$ cat src/rtl/matrix_det_loader.sv
// Loads a signed 3x3 matrix one element per handshake, then computes its determinant
// with a six-term sequential multiply-accumulate and hands matrix + determinant downstream.
module matrix_det_loader #(
  parameter  int DW   = 16,
  localparam int DETW = 3*DW+3
) (
  input  logic                   clk,
  input  logic                   rst,
  input  logic                   in_valid,
  output logic                   in_ready,
  input  logic [DW-1:0]          in_data,
  output logic                   out_valid,
  input  logic                   out_ready,
  output logic [9*DW-1:0]        out_matrix,
  output logic signed [DETW-1:0] out_det,
  output logic                   out_singular
);

  // Handshakes: a transfer happens on a rising edge where valid && ready are both high.
  // in_ready and out_valid are decoded from the state register alone, so neither
  // depends combinationally on the opposite side's valid/ready.
  typedef enum logic [1:0] {LOAD, CALC, DONE} state_t;

  state_t                 state;
  logic [3:0]             idx;
  logic [2:0]             term;
  logic signed [DETW-1:0] acc;
  logic signed [DW-1:0]   m [9];

  logic signed [DW-1:0]   op_a, op_b, op_c;
  logic                   neg;
  logic [2*DW-1:0]        p2;
  logic [3*DW-1:0]        p3;
  logic signed [DETW-1:0] term_ext;
  logic signed [DETW-1:0] sum;

  // Rule-of-Sarrus term selection; terms 3..5 are subtracted.
  always_comb begin
    op_a = m[0];
    op_b = m[4];
    op_c = m[8];
    neg  = 1'b0;
    case (term)
      3'd1: begin op_a = m[1]; op_b = m[5]; op_c = m[6]; end
      3'd2: begin op_a = m[2]; op_b = m[3]; op_c = m[7]; end
      3'd3: begin op_a = m[2]; op_b = m[4]; op_c = m[6]; neg = 1'b1; end
      3'd4: begin op_a = m[0]; op_b = m[5]; op_c = m[7]; neg = 1'b1; end
      3'd5: begin op_a = m[1]; op_b = m[3]; op_c = m[8]; neg = 1'b1; end
      default: ;
    endcase
  end

  // Operands are sign-extended to the full product width first, so the low bits of the
  // unsigned product are the exact two's-complement result with no truncation.
  assign p2       = {{DW{op_a[DW-1]}}, op_a} * {{DW{op_b[DW-1]}}, op_b};
  assign p3       = {{DW{p2[2*DW-1]}}, p2} * {{2*DW{op_c[DW-1]}}, op_c};
  assign term_ext = {{3{p3[3*DW-1]}}, p3};
  assign sum      = neg ? (acc - term_ext) : (acc + term_ext);

  always_ff @(posedge clk) begin
    if (rst) begin
      state        <= LOAD;
      idx          <= '0;
      term         <= '0;
      acc          <= '0;
      out_det      <= '0;
      out_singular <= 1'b0;
      for (int i = 0; i < 9; i++) m[i] <= '0;
    end else begin
      case (state)
        LOAD: begin
          if (in_valid) begin
            for (int i = 0; i < 9; i++) begin
              if (idx == 4'(i)) m[i] <= in_data;
            end
            if (idx == 4'd8) begin
              idx   <= '0;
              acc   <= '0;
              term  <= '0;
              state <= CALC;
            end else begin
              idx <= idx + 4'd1;
            end
          end
        end
        CALC: begin
          if (term == 3'd5) begin
            out_det      <= sum;
            out_singular <= (sum == '0);
            state        <= DONE;
          end else begin
            acc  <= sum;
            term <= term + 3'd1;
          end
        end
        DONE: begin
          if (out_ready) state <= LOAD;
        end
        default: state <= LOAD;
      endcase
    end
  end

  assign in_ready  = (state == LOAD);
  assign out_valid = (state == DONE);

  for (genvar g = 0; g < 9; g++) begin : g_out
    assign out_matrix[g*DW +: DW] = m[g];
  end

endmodule

$ cat config.mk
export PLATFORM = asap7
export DESIGN_NAME = matrix_det_loader
export DESIGN_NICKNAME = d
export VERILOG_FILES = /design/src/rtl/matrix_det_loader.sv
export SDC_FILE = /design/constraint.sdc
export NUM_CORES = 2
export LEC_CHECK = 0
export BUFFER_PORTS_ARGS = -buffer_cell BUFx2_ASAP7_75t_R
export CORE_ASPECT_RATIO = 1.5
export CORE_MARGIN = 1.2
export CORE_UTILIZATION = 45
export CORNER = TC
export CTS_CLUSTER_SIZE = 16
export DETAILED_ROUTE_END_ITERATION = 8
export PLACE_DENSITY = 0.74
export SETUP_SLACK_MARGIN = 10.0
export SYNTH_ARGS = -nofsm -noshare
export SYNTH_HDL_FRONTEND = slang
export SYNTH_SLANG_ARGS = --single-unit
$ cat constraint.sdc
# times in ps, capacitances in fF
create_clock -name clk -period 2210 [get_ports clk]
set_clock_uncertainty 10 [all_clocks]
set_input_delay 0 -clock clk [delete_from_list [all_inputs] [get_ports clk]]
set_output_delay 0 -clock clk [all_outputs]
set_load 5 [all_outputs]
Word level (Yosys, flattened, before mapping)
Memories as Yosys holds them, arrays and structs flattened.
Index checks and enable logic that the tools add are counted.
{"block": "classes", "n_addsub": 4, "mul": 2, "div": 0, "order_cmp": 0, "eq_ne": 20, "shift": 0, "n_mux": 75, "bitwise_logic": 9, "n_reduce_logical": 15}
{"cell": "$mux 51", "count": 4}
{"cell": "$mux 16", "count": 9}
{"cell": "$pmux 51 s2", "count": 1}
{"cell": "$pmux 16 s2", "count": 3}
{"cell": "$add 51x48->51", "count": 1}
{"cell": "$logic_not 51->1", "count": 1}
{"cell": "$sub 51x48->51", "count": 1}
{"cell": "$mul 32x16->48", "count": 1}
{"cell": "$mux 1", "count": 48}
{"cell": "$mul 16x16->32", "count": 1}
{"cell": "$eq 4x3->1 const B", "count": 4}
{"cell": "$reduce_or 2->1", "count": 6}
{"cell": "$mux 3", "count": 3}
{"cell": "$or 1x1->1", "count": 9}
{"cell": "$eq 4x2->1 const B", "count": 2}
{"cell": "$mux 2", "count": 4}
{"cell": "$reduce_and 4->1", "count": 2}
{"cell": "$eq 3x2->1 const B", "count": 2}
{"cell": "$eq 3x3->1 const B", "count": 2}
{"cell": "$ne 2x2->1 const B", "count": 3}
{"cell": "$pmux 2 s3", "count": 1}
{"cell": "$pmux 3 s2", "count": 1}
{"cell": "$add 4x1->4 const B", "count": 1}
{"cell": "$eq 4x1->1 const B", "count": 1}
{"cell": "other kinds (12)", "count": 14}
{"block": "totals", "regBits": 112, "latch_bits": 0, "mem_bits_rw": 144, "rom_bits": 0, "inputBits": 20, "out_inout_bits": 198, "wordCells": 132, "n_memories": 1}
{"name": "m", "depth": 9, "word_bits": 16, "rd": 9, "rd_ports_with_merged_regs": 0, "wr": 9, "line": "28", "source": "logic signed [DW-1:0] m [9];"}

Logic depth before layout (Yosys ltp)
{"block": "depth", "word_depth": 9, "depth_mapped": 78, "mapped_depth_nobuf": 66}

Worst setup path after synthesis
No wires, ideal clock.
{"block": "synth_path", "path_kind": "reg2reg", "startpoint": "register term[0]", "endpoint": "register out_singular", "setup_ps": 20.7, "t_arrival_ps": 2488.3, "t_required_ps": 2179.3, "setup_slack_ps": -309.0, "stages_incl_launch_ff": 77, "n_path_buf": 11, "period_less_slack_ps": 2519.0, "path_cell_list": "DFFHQNx1 > BUFx6f > BUFx6f > BUFx3 > BUFx2 > BUFx2 > BUFx2 > BUFx2 > BUFx2 > NAND2x1 > OA211x2 > NOR2x1 > AO21x1 > BUFx2 > BUFx2 > NOR2x1 > FAx1 > INVx1 > [... 41 more ...] > OA21x2 > XOR2x2 > AND4x1 > INVx1 > OR4x1 > OR5x1 > AND2x2 > XNOR2x2 > XNOR2x2 > OR2x2 > OR3x1 > OA21x2 > AO221x1 > XOR2x2 > OR5x1 > OR5x1 > OR5x1 > OAI21x1"}
{"block": "synth_via", "elab_chain_len": 8, "word_cells_on_any_way": 23, "classes_between": "add/sub (2); mul (2); eq/ne (5); mux (5); reduce/logical (9)"}
{"item": "start: declaration", "line": "26", "source": "logic [2:0] term;"}
{"item": "start signal: assignment", "line": "93", "source": "term <= term + 3'd1;"}
{"item": "$eq 3x2->1 (tied with other cells)", "line": "43", "source": "case (term)"}
{"item": "$reduce_or 2->1 (no source line)"}
{"item": "$pmux 16 s2", "line": "43"}
{"item": "$mul 16x16->32", "line": "55", "source": "assign p2 = {{DW{op_a[DW-1]}}, op_a} * {{DW{op_b[DW-1]}}, op_b};"}
{"item": "$mul 32x16->48", "line": "56", "source": "assign p3 = {{DW{p2[2*DW-1]}}, p2} * {{2*DW{op_c[DW-1]}}, op_c};"}
{"item": "$add 51x48->51 or $sub 51x48->51 (tied branches)", "line": "58", "source": "assign sum = neg ? (acc - term_ext) : (acc + term_ext);"}
{"item": "$mux 51", "line": "58"}
{"item": "$logic_not 51->1", "line": "89", "source": "out_singular <= (sum == '0);"}
{"item": "end signal: assignment", "line": "89"}
{"item": "end: declaration", "line": "16", "source": "output logic out_singular"}
Parallel ways exist; a longest one is shown, timed or not.
A chain may end at the register's enable or synchronous reset.

Final worst setup path
Ends and elaborated chain as after synthesis.

==> results.md <==
- With fillers left out, the area of the finished cells amounts to 750 um^2.
- The clock tree root driver cell is BUFx16f.
- The final antenna-violating net count is 0.
- The remaining routing DRC violations is 0.
- The final reports fail on negative setup slack.
- The layout net count is 7414.
- The category of the critical setup timing path is flop to flop.
- The first routing iteration left 1348 violations.
- The wire length per cell is 2.27 um.
- The total overflow left after global routing is 0.
- The layer with the highest usage is M3.
- STA classifies the critical path endpoint as a flop.
- The largest total area in the synthesized netlist belongs to FAx1.
- The M2 track utilization from global routing is 0.219.
- The maximum buffer depth of the clock tree is 3.
- The worst IR drop on VDD is 1730 uV.
- In the global route stage, M4 resource usage came out at 0.0129.
- Across the run, the number of max-cap violations was 0.
- In the final layout, the share of cells above drive strength 1 is 0.376.
- Entering global routing, the biggest net connects 71 pins.
- The share of synthesized area in the top cell type comes to 0.207.
- The post-synth net total is 6765.
- The smallest clock period supported by the final layout is computed as 2250 ps.
- The overall die area is 1680 um^2.
- The most numerous cell type found on the critical path is FAx1.
- In this run the tightest slew margin relative to its limit is 0.185.
- The clock tree from TritonCTS is done.
- Setup repair after global routing could not meet its margin everywhere.
- Among all flip-flop cells after synthesis, the most frequent one is DFFHQNx1.
- The total number of clock tree sinks is 256.
- Among all cell types in the netlist, the one instantiated most often is INVx1.
- The synthesis-to-finish area growth is 12.2%.
- The placeable core area is 1470 um^2.
- The total number of vias is 51287.
- The final weighted congestion in routability-driven placement is 0.636.
- For this configuration, the core starts out at a cell density of 0.453.
- The fraction of registers with async set/reset is 0.
- For the pin with the worst max-slew slack, the measured transition is 261 ps.
- After detailed routing, the total wire length is 16300 um.
- Detailed placement finished with a half-perimeter wire length of 13800 um.
- The portion of the post-synthesis area used by sequential elements is 0.112.
- The largest individual stage delay along the critical path comes from the cell FAx1.
- During I/O placement, the number of pins put on the boundary was 218.
- Buffers inserted during clock tree synthesis total 20.
- 0 antenna diodes ended up in the layout.
- In the post-route analysis, the smallest setup slack over all paths is -40.2 ps.
- The area of the mapped netlist is 668 um^2.
- After filler insertion, the fill cell instance count of the layout stands at 7306.
- The final count of negative-setup-slack endpoints is 8.
- In this run the worst path has a maximum fanout of 20.
- The min-delay analysis places its worst path in the category primary input to flop.
- The number of failing hold endpoints at the final stage is 0.
- The final clock period utilization by the worst path is 1.02.
- CTS built an H-tree with a depth of 1.
- The total count of max-transition violations in the final report is 0.
- Ranked by instance count, the synthesized netlist is headed by 1400 x INVx1, 693 x NOR2x1, 679 x FAx1.
- After clock tree synthesis, the clock-pin slew on the worst setup and hold paths is 16 ps.
- At the worst endpoint, the arrival time is 2304 ps.
- The type of origin of the critical path is a flop.
- In this run the static leakage power is 775 nW.
- For this run, the number of Yosys warnings is 1.
- The standard-cell row count is 174.
- The number of distinct library cells after synthesis is 45.
- Port buffering added 217 buffers.
- The mean area per synthesized cell is 0.110 um^2.
- The run finished, with violations left.
- The placed cell area is 730 um^2.
- The number of global-route vias before repair was 49915.
- The count of TritonRoute iterations in the first routing pass is 7.
- Derived from the worst setup path, the maximum achievable clock frequency is 0.444 GHz.
- For this run, global-route usage on M3 was measured as 0.284.
- In the post-synthesis netlist, the biggest area contributors are FAx1 21%, DFFHQNx1 11%, INVx1 9.2%.
- The height of the chip is 49.6 um.
- The power density of the placed cells is 2260 nW/um^2.
- From left edge to right edge, the die measures 33.9 um.
- On the worst path, the slowest cell contributes a delay of 85 ps.
- The first global-routing pass estimated 25400 um of wire.
- In the routed layout, each cell is associated on average with a via count of 7.16.
- In this run, synthesis produced a sequential element count of 256.
- The sum of internal, switching and leakage power is 1.69 mW.
- The data required time of the worst path is 2263 ps.
- For the worst-skew pair, the clock arrives at the later sink with an insertion delay of 81 ps.
- Synthesis handed over a netlist of 6066 instances.
- The global router's overall resource usage is 0.115.
## layout make-up
type | instances | area [um^2] | area share
inverter | 1401 | 61.4 | 0.0819
sequential | 256 | 74.7 | 0.0996
multi-input combinational | 4088 | 509 | 0.679
clock buffer | 29 | 9.55 | 0.0127
timing repair buffer | 948 | 82.1 | 0.109
tap | 436 | 12.7 | 0.0170
clock inverter | 1 | 0.146 | 0.000194
## critical path: cells and delay by family (launching register included)
family	cells	cell delay (ps)
AOI/OAI and AO/OA	8	231
adders and majority gates	16	726
buffers and inverters	15	348
DFF	1	76
and+or+nand+nor	19	604
xor gates and xnor gates	6	221
## registers in the layout (all words and copies together), names as in the netlist
name          count
acc              51
idx               4
m               144
out_det          51
out_singular      1
state             2
term              3
## metal layers
layer  vias up  wire, um
M7           -        22
M6           8         2
M5          10       734
M4         474      1390
M3        3194      9500
M2       29058      4600
M1       18543         -
## power by group
part,total (mW),switching [mW],internal [mW]
clock network,0.150,0.0541,0.0957
registers,0.151,0.00601,0.145
logic,1.39,0.712,0.678
## what timing repair did
| item | in CTS | in global routing |
|---|---|---|
| gates resized for setup | 28 | 5 |
| setup endpoints to repair | 13 | 25 |
| hold buffers | 59 | 0 |
| setup buffers | 35 | 12 |
| endpoints found under the hold margin | 166 | 0 |
| pin swaps | 79 | 44 |
## cell usage in the layout, fill, tap and decap left out, types with 141 or more instances in the layout
cell type,netlist,layout
INVx1,1400,1395
NOR2x1,693,686
FAx1,679,679
BUFx3,3,616
XNOR2x2,302,302
AND2x2,295,294
BUFx2,312,281
AO21x1,274,270
DFFHQNx1,256,254
NAND2x1,244,242
OR2x2,211,211
OA21x2,177,177
OR3x1,170,170
OA211x2,155,155
XOR2x2,151,151
MAJx2,141,141
## worst paths after layout
path	endpoint	slack, ps	startpoint	depth (start not counted)
setup / recovery	out_singular$_SDFFE_PP0P_	-40	term[0]$_SDFFE_PP0P_	64
hold / removal	m[0][129]$_DFFE_PP_	6	in_data[1]	5
setup reg to reg	out_singular$_SDFFE_PP0P_	-40	term[0]$_SDFFE_PP0P_	64
hold reg to reg	out_singular$_SDFFE_PP0P_	55	out_singular$_SDFFE_PP0P_	2
## cell families after synthesis
| group | Yosys count | share of synthesized area |
|---|---|---|
| AO/OA/AOI/OAI | 896 | 0.157 |
| AND/OR/NAND/NOR | 1917 | 0.259 |
| buffers and inverters | 1722 | 0.128 |
| adder cells (fa/ha/maj) | 820 | 0.235 |
| flip-flops | 256 | 0.112 |
| XOR/XNOR | 455 | 0.109 |
## stage by stage
stage                     std cells  setup slack [ps]  hold WS, ps  TNS [ps]   util
after floorplan                6066              -123         2.81      -530      -
after global placement         7023             -72.4         20.6      -277  0.495
after detailed placement       7023             -82.3         20.8      -385  0.495
after CTS                      7147             -21.8        0.246     -21.8  0.508
after global routing           7159              -119        0.342     -1308  0.509
final                          7159             -40.2         5.63      -103  0.509
Power figures use the tool's default switching activity.
